$ cat src/rtl/masura_perioada_pkg.sv
// Constants shared by the digital clock design: meter FSM encoding and divider ratios.
package masura_perioada_pkg;

    typedef enum logic {
        ASTEAPTA = 1'b0,
        MASOARA  = 1'b1
    } stare_t;

    localparam int unsigned FRECVENTA_CLK_HZ  = 50_000_000;
    localparam int unsigned RAPORT_1HZ        = FRECVENTA_CLK_HZ;
    localparam int unsigned RAPORT_MUX_AFISAJ = FRECVENTA_CLK_HZ / 1000;

endpackage

$ cat src/rtl/masura_perioada_sincronizare_front.sv
// Two-flop synchronizer plus delay flop for a slow asynchronous input.
// Rise and fall strobes share the same latency, so measured durations stay unbiased.
module sincronizare_front (
    input  logic i_clk,
    input  logic i_rst,
    input  logic i_semnal,
    output logic o_rise,
    output logic o_fall
);

    logic r_s1;
    logic r_s2;
    logic r_s3;

    always_ff @(posedge i_clk or posedge i_rst) begin
        if (i_rst) begin
            r_s1 <= 1'b0;
            r_s2 <= 1'b0;
            r_s3 <= 1'b0;
        end else begin
            r_s1 <= i_semnal;
            r_s2 <= r_s1;
            r_s3 <= r_s2;
        end
    end

    assign o_rise = r_s2 & ~r_s3;
    assign o_fall = ~r_s2 & r_s3;

endmodule

$ cat src/rtl/masura_perioada.sv
// Period / high-time meter for a slow square wave, counted in clock_in cycles.
// ASTEAPTA | idle, next rise arms a measurement
// MASOARA  | counting; each rise publishes a result, a stall drops back to ASTEAPTA
module masura_perioada
    import masura_perioada_pkg::*;
#(
    parameter int numar_biti     = 20,
    parameter int limita_timeout = 1000000
) (
    input  logic                  clock_in,
    input  logic                  reset,
    input  logic                  semnal_in,
    output logic [numar_biti-1:0] perioada,
    output logic [numar_biti-1:0] durata_high,
    output logic                  masura_valida,
    output logic                  timeout
);

    localparam logic [numar_biti-1:0] MAXIM  = '1;
    localparam logic [numar_biti-1:0] UNU    = numar_biti'(1);
    localparam logic [numar_biti-1:0] LIMITA = numar_biti'(limita_timeout);

    stare_t                r_stare;
    stare_t                w_stare_urm;
    logic                  w_rise;
    logic                  w_fall;
    logic                  w_incarca;
    logic                  w_captura;
    logic                  w_blocaj;
    logic                  r_in_high;
    logic [numar_biti-1:0] r_cnt_per;
    logic [numar_biti-1:0] r_cnt_high;

    sincronizare_front u_sincronizare (
        .i_clk    (clock_in),
        .i_rst    (reset),
        .i_semnal (semnal_in),
        .o_rise   (w_rise),
        .o_fall   (w_fall)
    );

    always_ff @(posedge clock_in or posedge reset) begin
        if (reset) begin
            r_stare <= ASTEAPTA;
        end else begin
            r_stare <= w_stare_urm;
        end
    end

    always_comb begin
        w_stare_urm = r_stare;
        w_incarca   = 1'b0;
        w_captura   = 1'b0;
        w_blocaj    = 1'b0;
        case (r_stare)
            ASTEAPTA: begin
                if (w_rise) begin
                    w_incarca   = 1'b1;
                    w_stare_urm = MASOARA;
                end
            end
            MASOARA: begin
                // a rise in the terminal-count cycle still counts as a measurement
                if (w_rise) begin
                    w_incarca = 1'b1;
                    w_captura = 1'b1;
                end else if (r_cnt_per == LIMITA) begin
                    w_blocaj    = 1'b1;
                    w_stare_urm = ASTEAPTA;
                end
            end
            default: w_stare_urm = ASTEAPTA;
        endcase
    end

    // High phase runs from a rise strobe up to the matching fall strobe.
    always_ff @(posedge clock_in or posedge reset) begin
        if (reset) begin
            r_in_high <= 1'b0;
        end else if (w_rise) begin
            r_in_high <= 1'b1;
        end else if (w_fall) begin
            r_in_high <= 1'b0;
        end
    end

    always_ff @(posedge clock_in or posedge reset) begin
        if (reset) begin
            r_cnt_per  <= '0;
            r_cnt_high <= '0;
        end else if (w_incarca) begin
            r_cnt_per  <= UNU;
            r_cnt_high <= UNU;
        end else if (r_stare == MASOARA) begin
            if (r_cnt_per != MAXIM) begin
                r_cnt_per <= r_cnt_per + UNU;
            end
            if (r_in_high && !w_fall && (r_cnt_high != MAXIM)) begin
                r_cnt_high <= r_cnt_high + UNU;
            end
        end
    end

    always_ff @(posedge clock_in or posedge reset) begin
        if (reset) begin
            perioada      <= '0;
            durata_high   <= '0;
            masura_valida <= 1'b0;
            timeout       <= 1'b0;
        end else begin
            masura_valida <= w_captura;
            if (w_captura) begin
                perioada    <= r_cnt_per;
                durata_high <= r_cnt_high;
                timeout     <= 1'b0;
            end else if (w_blocaj) begin
                timeout <= 1'b1;
            end
        end
    end

endmodule

$ cat config.mk
export PLATFORM = asap7
export DESIGN_NAME = masura_perioada
export DESIGN_NICKNAME = d
export VERILOG_FILES = /design/src/rtl/masura_perioada_pkg.sv /design/src/rtl/masura_perioada_sincronizare_front.sv /design/src/rtl/masura_perioada.sv
export SDC_FILE = /design/constraint.sdc
export NUM_CORES = 1
export LEC_CHECK = 0
export BUFFER_PORTS_ARGS = -buffer_cell BUFx2_ASAP7_75t_R
export CAP_MARGIN = 30
export CORE_MARGIN = 1.2
export CORE_UTILIZATION = 45
export CORNER = TC
export DETAILED_ROUTE_END_ITERATION = 7
export PLACE_DENSITY = 0.61
export SETUP_SLACK_MARGIN = 50.0
export SLEW_MARGIN = 20
export SYNTH_ARGS = -nofsm -noshare
export SYNTH_HDL_FRONTEND = slang
export SYNTH_SLANG_ARGS = --single-unit
$ cat constraint.sdc
# times in ps, capacitances in fF
create_clock -name clock_in -period 555 [get_ports clock_in]
set_input_delay 55.5 -clock clock_in [delete_from_list [all_inputs] [get_ports clock_in]]
set_output_delay 55.5 -clock clock_in [all_outputs]
set_load 10 [all_outputs]
After elaboration in Yosys (flattened, before gate mapping):

Cells that the tools add are included.
Widths: inputs -> output; s select.

* div/mod/pow operators: 0
* add/subtract/negate cells: 2
* shift operators: 0
* magnitude comparators: 0
* reduce and logical (&&, ||, !) cells: 10
* bitwise logic cells: 5
* multiply operators: 0
* eq/ne operators: 3
* muxes and demuxes: 18

Operators with widths (count)
* $mux 20: 6
* $add 20x1->20 const B: 2
* $ne 20x20->1 const B: 2
* $eq 20x20->1 const B: 1
* $mux 1: 11
* $reduce_bool 2->1: 5
* $reduce_and 2->1: 2
* $not 1->1: 3
* $and 1x1->1: 2
* $logic_and 1x1->1: 2
* $pmux 1 s2: 1
* $logic_not 1->1: 1

* memory bits (writable): 0
* register bits: 87
* bits in read-only memories: 0
* bits in latches: 0
* memories: 0

Logic depth before layout (Yosys ltp):

* word-level depth: 8
* depth in mapped cells: 8

Modules after synthesis:

A second synthesis with hierarchy kept.

* cell total of the unflattened synthesis: 405
* area, all modules: 62.548 sq um

By module, submodules not included
* masura_perioada: cells each 396, seq. area each 31.843 sq um, area each 60.959 sq um, instances 1
* sincronizare_front: cells each 9, seq. area each 1.137 sq um, area each 1.589 sq um, instances 1

Least setup slack after synthesis:

OpenSTA, ideal clock, no wires.

* kind: register to register
* from: reg r_cnt_high[0]
* to: reg r_cnt_high[0]
* arrival time: 284.2 ps
* setup time: 24.7 ps
* clock period less this slack: 308.9 ps
* stages on the path, launching flop included: 8
* setup slack: 246.1 ps
* cell sequence: DFFASRHQNx1 > OR4x1 > BUFx2 > NOR3x1 > AO31x2 > BUFx2 > XNOR2x2 > NAND2x1

* longest elaborated chain between the ends: 4
* elaborated cells on any way between the ends: 8
* classes of those cells: add/sub: 1; eq/ne: 1; mux: 3; reduce/logical: 3

Ends and longest elaborated chain
* start: declaration: line masura_perioada.sv:32 `logic [numar_biti-1:0] r_cnt_high;`
* start signal: assignment: line masura_perioada.sv:99 `r_cnt_high <= r_cnt_high + UNU;`
* $add 20x1->20 or $ne 20x20->1 (tied branches): line masura_perioada.sv:99, masura_perioada.sv:98
* $mux 20 or $logic_and 1x1->1 (tied branches): line masura_perioada.sv:98 `if (r_in_high && !w_fall && (r_cnt_high != MAXIM)) begin`
* $mux 20 or $reduce_bool 2->1 (tied branches)
* $mux 20 or $reduce_and 2->1 (tied branches)

Several ways; a longest one is shown, not always the timed one. The select of a mux whose other input is x is not followed.
A chain may end at the register's enable or synchronous reset.

Worst setup path after layout:

* from: reg u_sincronizare.r_s3
* to: reg perioada[5]

* longest elaborated chain between the ends: 4

Ends and longest elaborated chain
* start: declaration: line masura_perioada_sincronizare_front.sv:13 `logic r_s3;`
* start signal: assignment: line masura_perioada_sincronizare_front.sv:23 `r_s3 <= r_s2;`
* $not 1->1: line masura_perioada_sincronizare_front.sv:27 `assign o_rise = r_s2 & ~r_s3;`
* $and 1x1->1: line masura_perioada_sincronizare_front.sv:27
* $mux 1: line masura_perioada.sv:64 `if (w_rise) begin`
* $mux 1: line masura_perioada.sv:55 `case (r_stare)`
* end signal: assignment: line masura_perioada.sv:113 `perioada <= r_cnt_per;`
* end: declaration: line masura_perioada.sv:13 `output logic [numar_biti-1:0] perioada,`

No other way between the ends.

==> summary.md <==
| Metric | Value |
|---|---|
| Fillers | 766 |
| Cts bufs inserted | 9 |
| Power Internal | ~0.28 mW |
| Tcrit/Tclk final | roughly 70% |
| Critical Path Most Common Cell | NAND2x1 |
| Reg2Reg Depth | 6 |
| Most numerous cell in the Yosys netlist | DFFASRHQNx1 |
| Flop2flop setup slack | 165 ps |
| Setup bufs post-CTS | 0 |
| I/O pin cnt | 45 |
| Synth top area cells | DFFASRHQNx1 50%, OA21x2 6.6%, NAND2x1 6.5% |
| Initial Utilization | 46.3% |
| Vias in the first global route | roughly 4.0k |
| Pwr Total | 0.453 mW |
| PostCTS Resize Cnt | 0 |
| Seq cells post-synth | 87 |
| Arrival time at the worst endpoint | approximately 440 ps |
| Die height | 14.5 µm |
| R2r startpoint | u_sincronizare.r_s3 |
| Largest area contributor in the netlist | DFFASRHQNx1 |
| Avg Inst Size Synth | roughly 0.14 µm² |
| Sequential area share after synthesis | about half |
| Comb pwr share | between 30% and 40% |
| Clock latency on the worst-skew pair | 65 ps |
| Max Fclk | 2560 MHz |
| WS Path Type | register to register |
| Final #Nets | between 500 and 600 |
| M2 wire length | 541 µm |
| Non-filler instance count after layout | roughly 670 |
| TritonCTS Sinks | 87 |
| Post-route cell area | 76.3 µm² |
| Fin. Hold Viols | 0 |
| Antenna cell count | 0 |
| Die W | 14.5 µm |
| Fraction of layout cells with a size suffix above 1 | between 20% and 30% |
| Top Metal Used | M5 |
| Vias | around 4.5k |
| DR pass1 iterations | 4 |
| M4 wire length | between 80 and 90 µm |
| RSZ-0062 raised after global routing | false |
| Max incr delay on CP | around 98 ps |
| Min Tclk post-route | 390 ps |
| CTS root buf | BUFx4 |
| Buffers on Ports | 44 |
| TNS Setup | 0 ps |
| Post-DR wirelength/cell | roughly 1.8 µm |
| Min-Delay Path Class | primary input to register |
| Max Fanout on Critical Path | 37 |
| Mapped Area | 66.2 µm² |
| Clock share of power | between 20% and 30% |
| Pwr per Cell Area | ~6000 mW/mm² |
| CP startpoint | u_sincronizare.r_s3 |
| Synthesis Warnings | 1 |
| Area of the multi-input gates | 28.0 µm² |
| Sw Pwr | around 0.18 mW |
| Max rail drop VDD | around 1900 µV |
| Max Clock Skew | slightly above 4 ps |
| CTS tree | built |
| Switching Fraction | 38.9% |
| CP Capture Point | perioada[5] |
| Sequential power share | between 40 and 50% |
| Post-synth top cells | 87 x DFFASRHQNx1, 72 x INVx1, 49 x NAND2x1, 43 x OA21x2, 32 x OR3x1 |
| Worst Max-Slew Pin Slew | between 150 and 200 ps |
| M3 wire length | about 530 µm |
| Drt initial violations | 69 |
| Maximum clock path buffer count | 2 |
| Critical Path, Cell by Cell | AND2x2 -> NAND2x1 -> INVx2 -> BUFx3 -> NAND2x1 -> OA21x2 |
| Final Max Tran Viols | 0 |
| Row cnt | 44 |
| Status | complete, no violations |
| Clock transition at path regs | 25 ps |
| Placement-stage cell area | about 74 µm² |
| DRT Wirelength | 1200 µm |
| Cells after synthesis | 457 |
| Area Overhead vs Synth | 15.3% |
| Detail Placement HPWL | between 800 and 900 µm |
| Synth top area share | 49.8% |
| Remaining global-route overflow | 0 |
| Crit end category | register |
| Slowest CP cell | DFFASRHQNx1 |
| P_leak | approximately 49 nW |
| Async set or reset register ratio after synthesis | 100% |
| Worst setup SP type | register |
| Reg2Reg Capture Point | perioada[5] |
| CORE AREA | 143 µm² |
| Largest net degree at the start of global routing | 51 |
| Post-route ant nets | 0 |
| Tot GR Track Use | about 7% |
| CTS H-tree depth | 3 |
| Main synth FF type | DFFASRHQNx1 |
| Synth unique cells | 34 |
| Max Cap Violations | 0 |
| Worst path required time | approximately 600 ps |
| Sequential Area | 33.0 µm² |
| DRC viols | 0 |
| Slew Limit Headroom | 46.4% |
| Final setup fails | 0 |
| Area of the die | about 210 µm² |
| First-pass GRT wire length | roughly 2000 µm |
| DP Cell Count | between 600 and 700 |
| DR vias/cell | roughly 6.6 |
| GP Congestion | 0.562 |
## routing by layer
layer	global-route usage [%]	up-vias
M1	-	1694
M2	17.9	2543
M3	12.7	187
M4	2.06	29
M5	2.52	0
M6	0	0
M7	0	-
## placed cells by master, fill, tap and decap left out, drive strengths merged, types with 2 or more instances in the layout
master,instances
AND2,8
AND3,14
AND4,12
AND5,2
AO21,12
AO31,4
AOI21,8
AOI211,3
BUF,64
DFFASRHQN,87
INV,73
NAND2,49
NOR2,14
NOR3,4
OA21,43
OA211,10
OA31,3
OAI21,15
OAI22,3
OR2,7
OR3,32
OR4,23
OR5,2
TIEHI,87
## area by class of cell
type | count | area share (%)
clock buffers | 15 | 2.62
clock inverters | 1 | 0.0955
inverters | 72 | 4.18
multi-input cells | 272 | 36.7
flip-flops and latches | 87 | 43.2
well taps | 88 | 3.36
tie cells | 87 | 4.98
repair buffers | 49 | 4.83
## what timing repair did
item | CTS | global route
hold endpoints to repair | 1 | 0
setup endpoints to repair | 0 | 0
hold buffers | 1 | 0
## metrics by stage
| step | setup WS, ps | util (%) | hold slack (ps) |
|---|---|---|---|
| after floorplan | 246 | - | 45.1 |
| after global placement | 177 | 51.9 | 48.2 |
| after detailed placement | 171 | 51.9 | 48.3 |
| after CTS | 164 | 53.4 | 2.94 |
| after global routing | 149 | 53.4 | 0.558 |
| final | 165 | 53.4 | 5.35 |
## power by group through the flow
stage	sequential [mW]	combinational, mW	clock (mW)
global placement	0.187	0.143	0
finish	0.183	0.143	0.128
CTS	0.183	0.144	0.130
global route	0.185	0.149	0.136
floorplan	0.184	0.122	0
detailed placement	0.187	0.143	0
## state kept, by name, summed over array words and instances (netlist names)
signal / flops
durata_high: 20
r_cnt_per: 20
perioada: 20
u_sincronizare.r_s3: 1
r_in_high: 1
u_sincronizare.r_s1: 1
r_cnt_high: 20
masura_valida: 1
timeout: 1
u_sincronizare.r_s2: 1
r_stare: 1
## how the worst min path moves through the flow
stage	from	end	slack, ps	cells past startpoint
after global placement	u_sincronizare.r_s1	u_sincronizare.r_s2	48	1
after detailed placement	u_sincronizare.r_s1	u_sincronizare.r_s2	48	1
after CTS	semnal_in	u_sincronizare.r_s1	3	2
final	semnal_in	u_sincronizare.r_s1	5	2
after global routing	semnal_in	u_sincronizare.r_s1	0.6	2
after floorplan	semnal_in	u_sincronizare.r_s1	45	0
## kinds of logic (layout without fill, tap and decap cells)
logic type	Yosys count	count (layout)	synth area share (%)
AND/OR/NAND/NOR	167	167	23.6
flip-flops	87	87	49.8
adder cells (fa/ha/maj)	1	1	0.198
XOR/XNOR	1	1	0.242
buffers and inverters	97	137	7.75
other	1	87	0.0661
AO/OA/AOI/OAI	103	103	18.3
## critical path: cells and delay by family, from the launching register on
family / cells / cell delay (ps)
AOI/OAI and AO/OA: 1 / 25
and+or+nand+nor: 3 / 115
DFF: 1 / 98
buffers and inverters: 2 / 121
Power figures use the tool's default switching activity.
